### src/rtl/noc_local_ingress_port_if.sv
`default_nettype none
// ============================================================================
// Module   : noc_local_ingress_port_if
// Brief    : PE-to-router local ingress bundle: flit injection, credit return,
//            and crossbar-side valid/ready plus status.
// Revision : 1.0
// ============================================================================
interface noc_local_ingress_port_if #(
    parameter int DATA_W = 20,
    parameter int DEPTH  = 8,
    parameter int DEST_W = 4
);
    logic [DATA_W-1:0]          datain;
    logic                       in_valid;
    logic                       ci;
    logic [DATA_W-1:0]          flit_out;
    logic                       flit_valid;
    logic                       flit_ready;
    logic [DEST_W-1:0]          dest;
    logic [$clog2(DEPTH):0]     count;
    logic                       overflow;

    // Driver side: PE injection and crossbar acceptance.
    modport master (
        output datain, in_valid, flit_ready,
        input  ci, flit_out, flit_valid, dest, count, overflow
    );

    // Ingress port side.
    modport slave (
        input  datain, in_valid, flit_ready,
        output ci, flit_out, flit_valid, dest, count, overflow
    );
endinterface
`default_nettype wire

### src/rtl/noc_local_ingress_port.sv
`default_nettype none
// ============================================================================
// Module   : noc_local_ingress_port
// Brief    : Router-side FWFT flit FIFO for a PE injection link, with
//            registered one-pulse-per-drained-flit credit return.
// Revision : 1.0
// ============================================================================
module noc_local_ingress_port #(
    parameter int DATA_W   = 20,
    parameter int DEPTH    = 8,
    parameter int DEST_MSB = 19,
    parameter int DEST_LSB = 16
) (
    input  wire logic                  clk,
    input  wire logic                  rst,
    noc_local_ingress_port_if.slave    bus
);
    localparam int PTR_W = $clog2(DEPTH);
    localparam int CNT_W = PTR_W + 1;

    localparam logic [CNT_W-1:0] c_full    = CNT_W'(DEPTH);
    localparam logic [CNT_W-1:0] c_cnt_one = CNT_W'(1);
    localparam logic [PTR_W-1:0] c_ptr_one = PTR_W'(1);

    logic [DATA_W-1:0] r_mem [DEPTH];
    logic [PTR_W-1:0]  r_wr_ptr;
    logic [PTR_W-1:0]  r_rd_ptr;
    logic [CNT_W-1:0]  r_count;
    logic              r_ci;
    logic              r_overflow;

    logic w_full;
    logic w_empty;
    logic w_push;
    logic w_pop;
    logic w_drop;

    assign w_full  = (r_count == c_full);
    assign w_empty = (r_count == '0);
    // Fullness is judged on the pre-edge count: a same-cycle pop does not
    // make room for an arriving flit.
    assign w_push  = bus.in_valid && !w_full;
    assign w_drop  = bus.in_valid &&  w_full;
    assign w_pop   = !w_empty && bus.flit_ready;

    always_ff @(posedge clk) begin
        if (w_push) begin
            r_mem[r_wr_ptr] <= bus.datain;
        end
    end

    always_ff @(posedge clk or posedge rst) begin
        if (rst) begin
            r_wr_ptr   <= '0;
            r_rd_ptr   <= '0;
            r_count    <= '0;
            r_ci       <= 1'b0;
            r_overflow <= 1'b0;
        end else begin
            if (w_push) begin
                r_wr_ptr <= r_wr_ptr + c_ptr_one;
            end
            if (w_pop) begin
                r_rd_ptr <= r_rd_ptr + c_ptr_one;
            end
            case ({w_push, w_pop})
                2'b10:   r_count <= r_count + c_cnt_one;
                2'b01:   r_count <= r_count - c_cnt_one;
                default: r_count <= r_count;
            endcase
            r_ci       <= w_pop;
            r_overflow <= r_overflow | w_drop;
        end
    end

    assign bus.flit_out   = r_mem[r_rd_ptr];
    assign bus.flit_valid = !w_empty;
    assign bus.dest       = bus.flit_out[DEST_MSB:DEST_LSB];
    assign bus.count      = r_count;
    assign bus.ci         = r_ci;
    assign bus.overflow   = r_overflow;
endmodule
`default_nettype wire

### src/flat_wrapper.sv
// flat-port wrapper written by rule: the top's interface ports become plain ports
module noc_local_ingress_port_flat 
#(
    parameter int DATA_W   = 20,
    parameter int DEPTH    = 8,
    parameter int DEST_MSB = 19,
    parameter int DEST_LSB = 16
)
  (clk, rst, bus_datain, bus_in_valid, bus_flit_ready, bus_ci, bus_flit_out, bus_flit_valid, bus_dest, bus_count, bus_overflow);
  noc_local_ingress_port_if #(.DATA_W(DATA_W), .DEPTH(DEPTH), .DEST_W((DEST_MSB - DEST_LSB + 1))) bus_i ();
  input  wire logic clk;
  input  wire logic rst;
  input wire logic [$bits(bus_i.datain)-1:0] bus_datain;
  input wire logic [$bits(bus_i.in_valid)-1:0] bus_in_valid;
  input wire logic [$bits(bus_i.flit_ready)-1:0] bus_flit_ready;
  output wire logic [$bits(bus_i.ci)-1:0] bus_ci;
  output wire logic [$bits(bus_i.flit_out)-1:0] bus_flit_out;
  output wire logic [$bits(bus_i.flit_valid)-1:0] bus_flit_valid;
  output wire logic [$bits(bus_i.dest)-1:0] bus_dest;
  output wire logic [$bits(bus_i.count)-1:0] bus_count;
  output wire logic [$bits(bus_i.overflow)-1:0] bus_overflow;
  assign bus_i.datain = bus_datain;
  assign bus_i.in_valid = bus_in_valid;
  assign bus_i.flit_ready = bus_flit_ready;
  assign bus_ci = bus_i.ci;
  assign bus_flit_out = bus_i.flit_out;
  assign bus_flit_valid = bus_i.flit_valid;
  assign bus_dest = bus_i.dest;
  assign bus_count = bus_i.count;
  assign bus_overflow = bus_i.overflow;
  noc_local_ingress_port #(.DATA_W(DATA_W), .DEPTH(DEPTH), .DEST_MSB(DEST_MSB), .DEST_LSB(DEST_LSB)) u_core (.clk(clk), .rst(rst), .bus(bus_i));
endmodule
### config.mk
export PLATFORM = ihp-sg13g2
export DESIGN_NAME = noc_local_ingress_port_flat
export DESIGN_NICKNAME = d
export VERILOG_FILES = /design/src/rtl/noc_local_ingress_port_if.sv /design/src/rtl/noc_local_ingress_port.sv /design/src/flat_wrapper.sv
export SDC_FILE = /design/constraint.sdc
export NUM_CORES = 1
export LEC_CHECK = 0
export BUFFER_PORTS_ARGS = -buffer_cell sg13g2_buf_2
export CORE_UTILIZATION = 50
export CTS_BUF_LIST = sg13g2_buf_16
export CTS_CLUSTER_DIAMETER = 150
export DETAILED_ROUTE_END_ITERATION = 6
export PLACE_DENSITY = 0.79
export SYNTH_ARGS = -nofsm -noshare
export SYNTH_HDL_FRONTEND = slang
export SYNTH_SLANG_ARGS = --single-unit
### constraint.sdc
create_clock -name clk -period 1.8 [get_ports clk]
set_clock_uncertainty 0.1 [all_clocks]
set_input_delay 0.36 -clock clk [delete_from_list [all_inputs] [get_ports clk]]
set_output_delay 0.36 -clock clk [all_outputs]
set_load 0.005 [all_outputs]
[Yosys cells after proc, flatten, opt, wreduce, memory -nomap -nowiden]
Memories as Yosys holds them, arrays and structs flattened.
Index checks and enable logic that the tools add are counted.
Cells by class
  add/sub/neg operators: 4
  equality and inequality tests: 3
  mux-type cells: 3
  bitwise gates (word level): 1
  reduce and logical (&&, ||, !) cells: 7
Operators with widths (number)
  case mux 4 bit (2 select lines): 1
  adder 3 x 1 -> 3 bit, second input constant: 2
  adder 4 x 1 -> 4 bit, second input constant: 1
  equality test 4 bit, second input constant: 1
  zero test 4 bit: 1
  subtractor 4 x 1 -> 4 bit, second input constant: 1
  logical AND 1 bit: 3
  equality test 2 x 1 -> 1 bit, second input constant: 1
  equality test 2 bit, second input constant: 1
  zero test 1 bit: 2
  two-way mux 1 bit: 2
  nonzero test 2 bit: 1
  bitwise OR 1 bit: 1
Word-level totals
  bits in registers: 12
  bits in writable memories: 160
  bits of input ports: 24
  output and inout bits: 31
  word-level logic and storage cells: 24
  memories kept: 1
Memories
  u_core.r_mem: depth 8, width 20, rd ports 1, clocked after memory_dff 0, write ports 1, line noc_local_ingress_port.sv:25  | logic [DATA_W-1:0] r_mem [DEPTH];

[Logic depth before layout (Yosys ltp)]
Gate-level depths: netlist (run 1).
  depth after elaboration: 5
  gate-level depth with buffers: 6
  mapped depth without buffers: 4

[Least setup slack after synthesis (run 1)]
OpenSTA, ideal clock, no wires.
  kind: flip-flop to output port
  start: register u_core.r_rd_ptr[0]
  end: output bus_flit_out[19]
  arrival time: 0.981 ns
  data required time: 1.340 ns
  slack: 0.359 ns
  cell stages (with the launch flop): 6
  path buffers: 3
  path through: dfrbpq_1 > buf_2 > buf_2 > mux4_1 > mux2_1 > buf_1
On the way
  cells in the longest elaborated chain, start to end: 1
Ends and longest elaborated chain
  start: declaration: line noc_local_ingress_port.sv:27  | logic [PTR_W-1:0] r_rd_ptr;
  start signal: assignment: line noc_local_ingress_port.sv:64  | r_rd_ptr <= r_rd_ptr + c_ptr_one;
  memory read (8 x 20 bit)
  end: declaration: line flat_wrapper.sv:17  | output wire logic [$bits(bus_i.flit_out)-1:0] bus_flit_out;
Every way passes these cells.

[Worst setup path in the final report (run 1)]
  start: register u_core.r_rd_ptr[0]
  end: output bus_flit_out[17]
Same word-level chain as after synthesis.

==> impl_metrics.tcl, run 1 <==
set metrics [dict create \
    muxShareOfSynthArea_pct 32.4 \
    clkSinkCount 172 \
    synth.area.top_cells "dfrbpq_1 57%, mux2_1 22%, mux4_1 10%, buf_8 1.9%, buf_1 1.7%" \
    dr.pass1.iters 4 \
    min_path_type "register to register" \
    yosys_warnings 1 \
    htree_num_levels 5 \
    cts_buffers 49 \
    status "finished with violations" \
    fmax_ghz 0.583 \
    hpwlAfterDp_mm 17.2 \
    area_delta_synth_final_pct 24.5 \
    grt_util_all_layers_pct 7.79 \
    syn_inst 525 \
    cts_tree "built" \
    ys_dominant_reg_cell "dfrbpq_1" \
    cts_resized 2 \
    hold_viol_final 0 \
    fill_cells 1303 \
    critPathKind "register to output pin" \
    yosys.area.top_type "dfrbpq_1" \
    critical_path_required_ns 1.34 \
    irDropWorstVdd_uv 15500 \
    slew_viol_final 0 \
    place_congestion 0.503 \
    grt_overflow 0 \
    wl_metal2_mm 13.3 \
    drc 0 \
    stdcell_count 789 \
    coreArea_mm2 0.0291 \
    synth.avg_cell_area_um2 28.1 \
    ios 55 \
    fin_util_pct 63.1 \
    insertion_delay_ns 0.29 \
    final_nets 803 \
    start_util_pct 50.7 \
    ys_seq_area_share_pct 57.1 \
    whs_ns 0.182 \
    end_kind "output pin" \
    synth_compound_area_share_pct 1.06 \
    die_y_um 207 \
    multiInputGateArea_mm2 0.00547 \
    setup_ws_ns 0.0833 \
    grt_pass1_vias 5256 \
    ant_nets 0 \
    synthDominantCellAreaShare_pct 57.1 \
    final-setup-viol-count 0 \
    rows 45 \
    cp_data_arrival_time_ns 1.26 \
    grt_pass1_wl_mm 37.6 \
    rrSetupSlack_ns 0.22 \
    pre_cts_ws_ns 0.171 \
    ys_types 33 \
    drt-wirelength-per-cell_um 30.5 \
    synth_seq_cells 172 \
    antenna_found_initial 0 \
    tightest_slew_ns 0.341 \
    die_x_um 207 \
    drive_gt1_share_pct 17.1 \
    max_slew_margin_pct 86.4 \
    synth_area_mm2 0.0148 \
    num_antenna_cells 0 \
    fanout_violations 1 \
    route.metal4.wl_um 383 \
    top_layer "Metal4" \
    vias_per_cell 5.88 \
    synthSimpleGateAreaFrac_pct 2.95 \
    synth_xor_area_share_pct 0.590 \
    max_cap_violations 0 \
    startpoint_type "register" \
    drtIter0Drc 220 \
    critPathMaxFanout 7 \
    hold_buffers 0 \
    postRouteWirelength_mm 24.0 \
    period_share_pct 95.4 \
    seq_area_mm2 0.00843 \
    p_leak_nw 836 \
    n_tap_cell 0 \
    cts_max_path_buffers 3 \
    synth_comb_area_leader "multiplexers" \
    portBuffers 54 \
    cts_setup_buffers 0 \
    cts.clk_slew.worst_paths_ns 0.02 \
    vias 4637 \
    fin_crit_ns 1.72 \
    dpl.cell_count 728 \
    die-area_mm2 0.0428 \
    grt_start_max_net_pins 17 \
    power.density_mw_per_mm2 1020 \
    clockRootBuffer "buf_16" \
    violations "fanout limit" \
    wl_metal3_mm 10.3 \
]
[per-stage QoR]
step / cell area (um^2) / setup TNS [ns] / total power [mW]
final: 18400 / 0 / 18.8
after global routing: 18400 / -0.00110 / 19.5
after CTS: 18400 / 0 / 18.8
after detailed placement: 16100 / 0 / 13.4
after global placement: 16100 / 0 / 13.2
after floorplan: 15900 / 0 / 12.1
[cell usage after synthesis (2+ instances only)]
cell	n
a21oi_1	6
buf_8	12
xor2_1	2
buf_2	6
nor3_2	2
nand3_1	7
nor2_1	2
nand3b_1	3
nand2b_1	3
buf_16	3
buf_4	9
inv_1	3
or2_1	2
dfrbpq_1	172
buf_1	34
nor2b_1	2
and2_1	5
o21ai_1	5
nand4_1	2
xnor2_1	4
mux4_1	40
a21oi_2	2
mux2_1	180
nand2_1	10
[placed cells by master, fill, tap and decap left out, types with 7 or more instances in the layout]
cell	synthesis	layout
nand2_1	10	10
buf_16	3	49
buf_1	34	30
mux4_1	40	40
inv_1	3	15
nand3_1	7	7
dfrbpq_1	172	171
tiehi	1	160
buf_2	6	68
mux2_1	180	180
[where the power goes]
group          internal (mW)  total (mW)  switching (mW)
Clock                   3.96        5.40            1.44
Combinational           3.09        4.77            1.68
Sequential              7.80        8.58           0.775
Total                   14.9        18.8            3.89
[cells by family (layout without fill, tap and decap cells)]
kind of cell | count (synthesis) | count (layout)
muxes | 220 | 220
xor gates and xnor gates | 6 | 6
AOI/OAI and AO/OA | 15 | 15
other | 1 | 160
buffers and inverters | 67 | 172
DFF | 172 | 172
and+or+nand+nor | 44 | 44
[registers in the layout (all words and copies together), names as in the netlist]
name and flops:
u_core.r_rd_ptr 3, u_core.r_wr_ptr 3, u_core.r_mem 160, u_core.bus.overflow 1, u_core.bus.count 4, u_core.bus.ci 1
[cell type report]
cell class | instances | share of cell area (%)
sequential | 172 | 45.8
timing repair buffer | 108 | 5.58
clock inverter | 12 | 0.355
inverter | 3 | 0.0888
clock buffer | 49 | 12.1
tie | 160 | 6.32
multi-input combinational | 285 | 29.7
[worst paths after layout]
kind,from,depth (start not counted),endpoint
worst max register to register,u_core.bus.count[0],6,u_core.r_mem[4][19]
max in group asynchronous,rst,3,u_core.r_wr_ptr[2]
worst min register to register,u_core.bus.overflow,1,u_core.bus.overflow
worst min-delay path,u_core.bus.overflow,1,u_core.bus.overflow
min in group asynchronous,rst,2,u_core.bus.count[3]
worst max-delay path,u_core.r_rd_ptr[0],5,bus_flit_out[17]
[worst max-delay path, stage by stage (launching register included)]
cell and delay (ns):
dfrbpq_1 0.22, buf_8 0.12, buf_2 0.14, mux4_1 0.26
mux2_1 0.14, buf_2 0.09
[routing by layer]
metal	global-route usage [%]	vias up
Metal2	19.6	2127
Metal5	0	-
Metal3	12.2	73
Metal1	-	2437
Metal4	0.125	0
Note: power is estimated with default switching activity, not from simulation.
==> run 2, diff against run 1 <==
- PLACE_DENSITY: 0.79 -> not set
- PLACE_DENSITY_LB_ADDON: not set -> 0.2
==> impl_metrics.tcl, run 2 (synthesis results as in run 1) <==
set metrics [dict create \
    status "finished with violations" \
    violations "fanout limit" \
    grt_pass1_vias 5067 \
    critPathMaxFanout 8 \
    clkSinkCount 172 \
    hold_buffers 0 \
    die_y_um 207 \
    die_x_um 207 \
    max_cap_violations 0 \
    min_path_type "register to register" \
    whs_ns 0.184 \
    cts_setup_buffers 0 \
    insertion_delay_ns 0.29 \
    hold_viol_final 0 \
    fmax_ghz 0.579 \
    crit_path_max_incr_delay_ns 0.27 \
    pre_cts_ws_ns 0.222 \
    antenna_found_initial 0 \
    drt-wirelength-per-cell_um 30.4 \
    ios 55 \
    cts_max_path_buffers 3 \
    final-setup-viol-count 0 \
    finalSetupTns_ns 0 \
    cp_data_arrival_time_ns 1.27 \
    drc 0 \
    max_flop_register "u_core.r_mem" \
    rows 45 \
    grt_start_max_net_pins 17 \
    rsz0062_at_grt "yes" \
    worstPathCellList "buf_8 -> buf_4 -> mux4_1 -> mux2_1 -> buf_2" \
    p_leak_nw 841 \
    final_cell_mix "180 x mux2_1, 171 x dfrbpq_1, 160 x tiehi" \
    drive_gt1_share_pct 16.7 \
    combPwrFrac_pct 25.0 \
    largest_reg_flops 160 \
    coreArea_mm2 0.0291 \
    grt_overflow 0 \
    cts_resized 2 \
    cts_tree "built" \
    hpwlAfterDp_mm 16.9 \
    final_nets 799 \
    dpl.cell_count 724 \
    fin_util_pct 62.8 \
    place_area_mm2 0.0160 \
    critical_path_required_ns 1.34 \
    area_delta_synth_final_pct 24.0 \
    die-area_mm2 0.0428 \
    setup_ws_ns 0.0728 \
    fin_crit_ns 1.73 \
    vias 4566 \
    fanout_violations 1 \
    p_sw_share_pct 20.5 \
    portBuffers 54 \
    p_sw_mw 3.81 \
    cts_buffers 49 \
    vias_per_cell 5.82 \
    power.density_mw_per_mm2 1020 \
    n_tap_cell 0 \
    drtIter0Drc 188 \
    max_slew_margin_pct 86.5 \
    irDropWorstVdd_uv 7210 \
    dr.pass1.iters 4 \
    slowest_stage "mux4_1" \
    slew_viol_final 0 \
    clockRootBuffer "buf_16" \
    grt_util_all_layers_pct 7.68 \
    stdcell_count 785 \
    final_common_cell "mux2_1" \
    start_util_pct 50.7 \
    p_int_mw 14.8 \
    p_seq_share_pct 45.9 \
    finalPower_mw 18.6 \
    tightest_slew_ns 0.339 \
    fill_cells 1309 \
    place_congestion 0.500 \
    p_clk_share_pct 29.1 \
    num_antenna_cells 0 \
    period_share_pct 96.0 \
    htree_num_levels 5 \
    fin_area_mm2 0.0183 \
    critPathKind "register to output pin" \
    end_kind "output pin" \
    grt_pass1_wl_mm 36.7 \
    ant_nets 0 \
    postRouteWirelength_mm 23.9 \
    startpoint_type "register" \
    cts.clk_slew.worst_paths_ns 0.02 \
]
-- run 2: cell count changes in the layout (fill, tap and decap cells not counted), sizes merged --
cell  previous run  this run
buf            157       153
-- run 2: path summary, 6_finish.rpt --
path | end | slack (ns) | startpoint | cells after the start
max in group asynchronous | u_core.r_rd_ptr[1] | 1.00 | rst | 3
min in group asynchronous | u_core.bus.count[1] | 0.28 | rst | 2
hold reg to reg | u_core.bus.overflow | 0.18 | u_core.bus.overflow | 1
hold / removal | u_core.bus.overflow | 0.18 | u_core.bus.overflow | 1
setup / recovery | bus_flit_out[4] | 0.07 | u_core.r_rd_ptr[0] | 5
setup reg to reg | u_core.r_mem[4][12] | 0.34 | u_core.bus.count[2] | 5
-- run 2: power groups by stage --
stage | clock network, mW | logic [mW] | registers [mW]
floorplan | 0 | 3.87 | 8.24
global placement | 0 | 4.61 | 8.53
detailed placement | 0 | 4.68 | 8.59
CTS | 5.47 | 4.73 | 8.56
global route | 5.65 | 5.03 | 8.70
finish | 5.42 | 4.66 | 8.54
-- run 2: area by class of cell --
type	instances	area [um^2]	area share (%)
Clock buffer	49	2220	12.1
Clock inverter	12	65.3	0.357
Inverter	3	16.3	0.0892
Multi-Input combinational cell	285	5470	29.9
Sequential cell	172	8430	46.0
Tie cell	160	1160	6.34
Timing Repair Buffer	104	945	5.16
-- run 2: worst max-delay path: cells and delay by family (launching register included) --
| family | cells | cell delay (ns) |
|---|---|---|
| buffers and inverters | 3 | 0.36 |
| multiplexers | 2 | 0.39 |
| flip-flops | 1 | 0.23 |
-- run 2: routing by layer --
layer   global-route usage (%)  wire length (um)
Metal5                       0                 0
Metal3                    11.6             10000
Metal4                       0                55
Metal2                    20.0             13800
==> run 3, diff against run 2 <==
- clock period: 1.8 -> 2.12 ns (I/O delays scaled with it)
==> impl_metrics.tcl, run 3 (synthesis results as in run 1) <==
set metrics [dict create \
    status "finished with violations" \
    violations "fanout limit" \
    end_kind "output pin" \
    hp-start "u_core.bus.overflow" \
    grt_overflow 0 \
    top_layer "Metal4" \
    start_util_pct 50.7 \
    insertion_delay_ns 0.28 \
    clkSinkCount 172 \
    tightest_slew_ns 0.336 \
    drtIter0Drc 129 \
    irDropWorstVdd_uv 11900 \
    timing.rr.start "u_core.bus.count[2]" \
    cts_tree "built" \
    postRouteWirelength_mm 23.5 \
    rsz0062_at_grt "no" \
    drc 0 \
    period_share_pct 94.2 \
    drt-wirelength-per-cell_um 30.0 \
    vias 4564 \
    fill_cells 1319 \
    multiInputGateArea_mm2 0.00547 \
    critical_path_required_ns 1.60 \
    wl_metal3_mm 10.5 \
    dr.pass1.iters 5 \
    min_path_type "register to register" \
    rows 45 \
    grt_pass1_wl_mm 36.7 \
    critPathKind "register to output pin" \
    p_leak_nw 842 \
    power.density_mw_per_mm2 864 \
    antenna_found_initial 0 \
    ant_nets 0 \
    num_antenna_cells 0 \
    ff2ff_path_depth 5 \
    die_x_um 207 \
    place_congestion 0.495 \
    area_delta_synth_final_pct 23.5 \
    route.metal4.wl_um 276 \
    htree_num_levels 5 \
    wl_metal2_mm 12.7 \
    die-area_mm2 0.0428 \
    hold_end "u_core.bus.overflow" \
    cts_buffers 49 \
    critPathMaxFanout 8 \
    cp_data_arrival_time_ns 1.47 \
    grt_pass1_vias 5202 \
    finalSetupTns_ns 0 \
    r2r-end "u_core.r_mem[6][0]" \
    final_cell_mix "180 x mux2_1, 172 x dfrbpq_1, 160 x tiehi" \
    cts_resized 0 \
    fin_crit_ns 2.00 \
    startpoint_type "register" \
    largest_reg_flops 160 \
    max_cap_violations 0 \
    rrSetupSlack_ns 0.67 \
    fanout_violations 1 \
    slew_viol_final 0 \
    max_flop_register "u_core.r_mem" \
    fmax_ghz 0.501 \
    grt_util_all_layers_pct 7.60 \
    final-setup-viol-count 0 \
    final_nets 798 \
    vias_per_cell 5.82 \
    hpwlAfterDp_mm 17.0 \
    portBuffers 54 \
    max_slew_margin_pct 86.6 \
    cts.clk_slew.worst_paths_ns 0.02 \
    hold_buffers 0 \
    clockRootBuffer "buf_16" \
    n_tap_cell 0 \
    whs_path_depth 1 \
    seq_area_mm2 0.00843 \
    cts_max_path_buffers 3 \
    ios 55 \
    cts_setup_buffers 0 \
    finalPower_mw 15.8 \
    final_common_cell "mux2_1" \
    drive_gt1_share_pct 15.3 \
    grt_start_max_net_pins 17 \
    hold_viol_final 0 \
    die_y_um 207 \
    coreArea_mm2 0.0291 \
]
-- run 3: changes by cell type in the layout (fill, tap and decap cells not counted) --
cell | before | now
buf_1 | 30 | 39
buf_2 | 67 | 62
buf_4 | 5 | 1
buf_8 | 2 | 1
dfrbpq_1 | 171 | 172
dfrbpq_2 | 1 | 0
-- run 3: stage by stage --
stage                     utilization [%]  worst slack [ns]  cells  hold slack, ns  instance area, um^2
after floorplan                         -             0.615    684           0.173                15900
after global placement               54.7             0.419    723           0.173                16000
after detailed placement             54.7             0.409    723           0.179                16000
after CTS                            62.6            0.0914    784           0.186                18200
after global routing                 62.6            0.0207    784           0.205                18200
final                                62.6             0.123    784           0.184                18200
-- run 3: metal layers --
layer,up-vias,global-route usage [%]
Metal1,2433,-
Metal2,2090,18.5
Metal3,41,12.5
Metal4,0,0
Metal5,-,0
-- run 3: how the worst max path moves through the flow --
stage | start | endpoint
floorplan | u_core.r_rd_ptr[0] | bus_flit_out[19]
CTS | u_core.r_rd_ptr[0] | bus_dest[1]
detailed placement | u_core.r_rd_ptr[0] | bus_flit_out[12]
finish | u_core.r_rd_ptr[0] | bus_flit_out[4]
global route | u_core.r_rd_ptr[0] | bus_flit_out[4]
global placement | u_core.r_rd_ptr[0] | bus_flit_out[12]
-- run 3: report_power, final --
part	switching [mW]	total, mW	internal (mW)
clock network	1.24	4.60	3.36
logic	1.37	3.93	2.56
registers	0.620	7.24	6.62
-- run 3: worst max-delay path, cell delays in order (launching register included) --
cell and delay (ns):
dfrbpq_1 0.37, buf_2 0.30, mux4_1 0.30, mux2_1 0.13
buf_2 0.08
-- run 3: final cells by class --
class	count	share of cell area, %
Multi-Input combinational cell	285	30.0
Clock inverter	12	0.358
Inverter	3	0.0895
Sequential cell	172	46.2
Tie cell	160	6.36
Timing Repair Buffer	103	4.84
Clock buffer	49	12.2
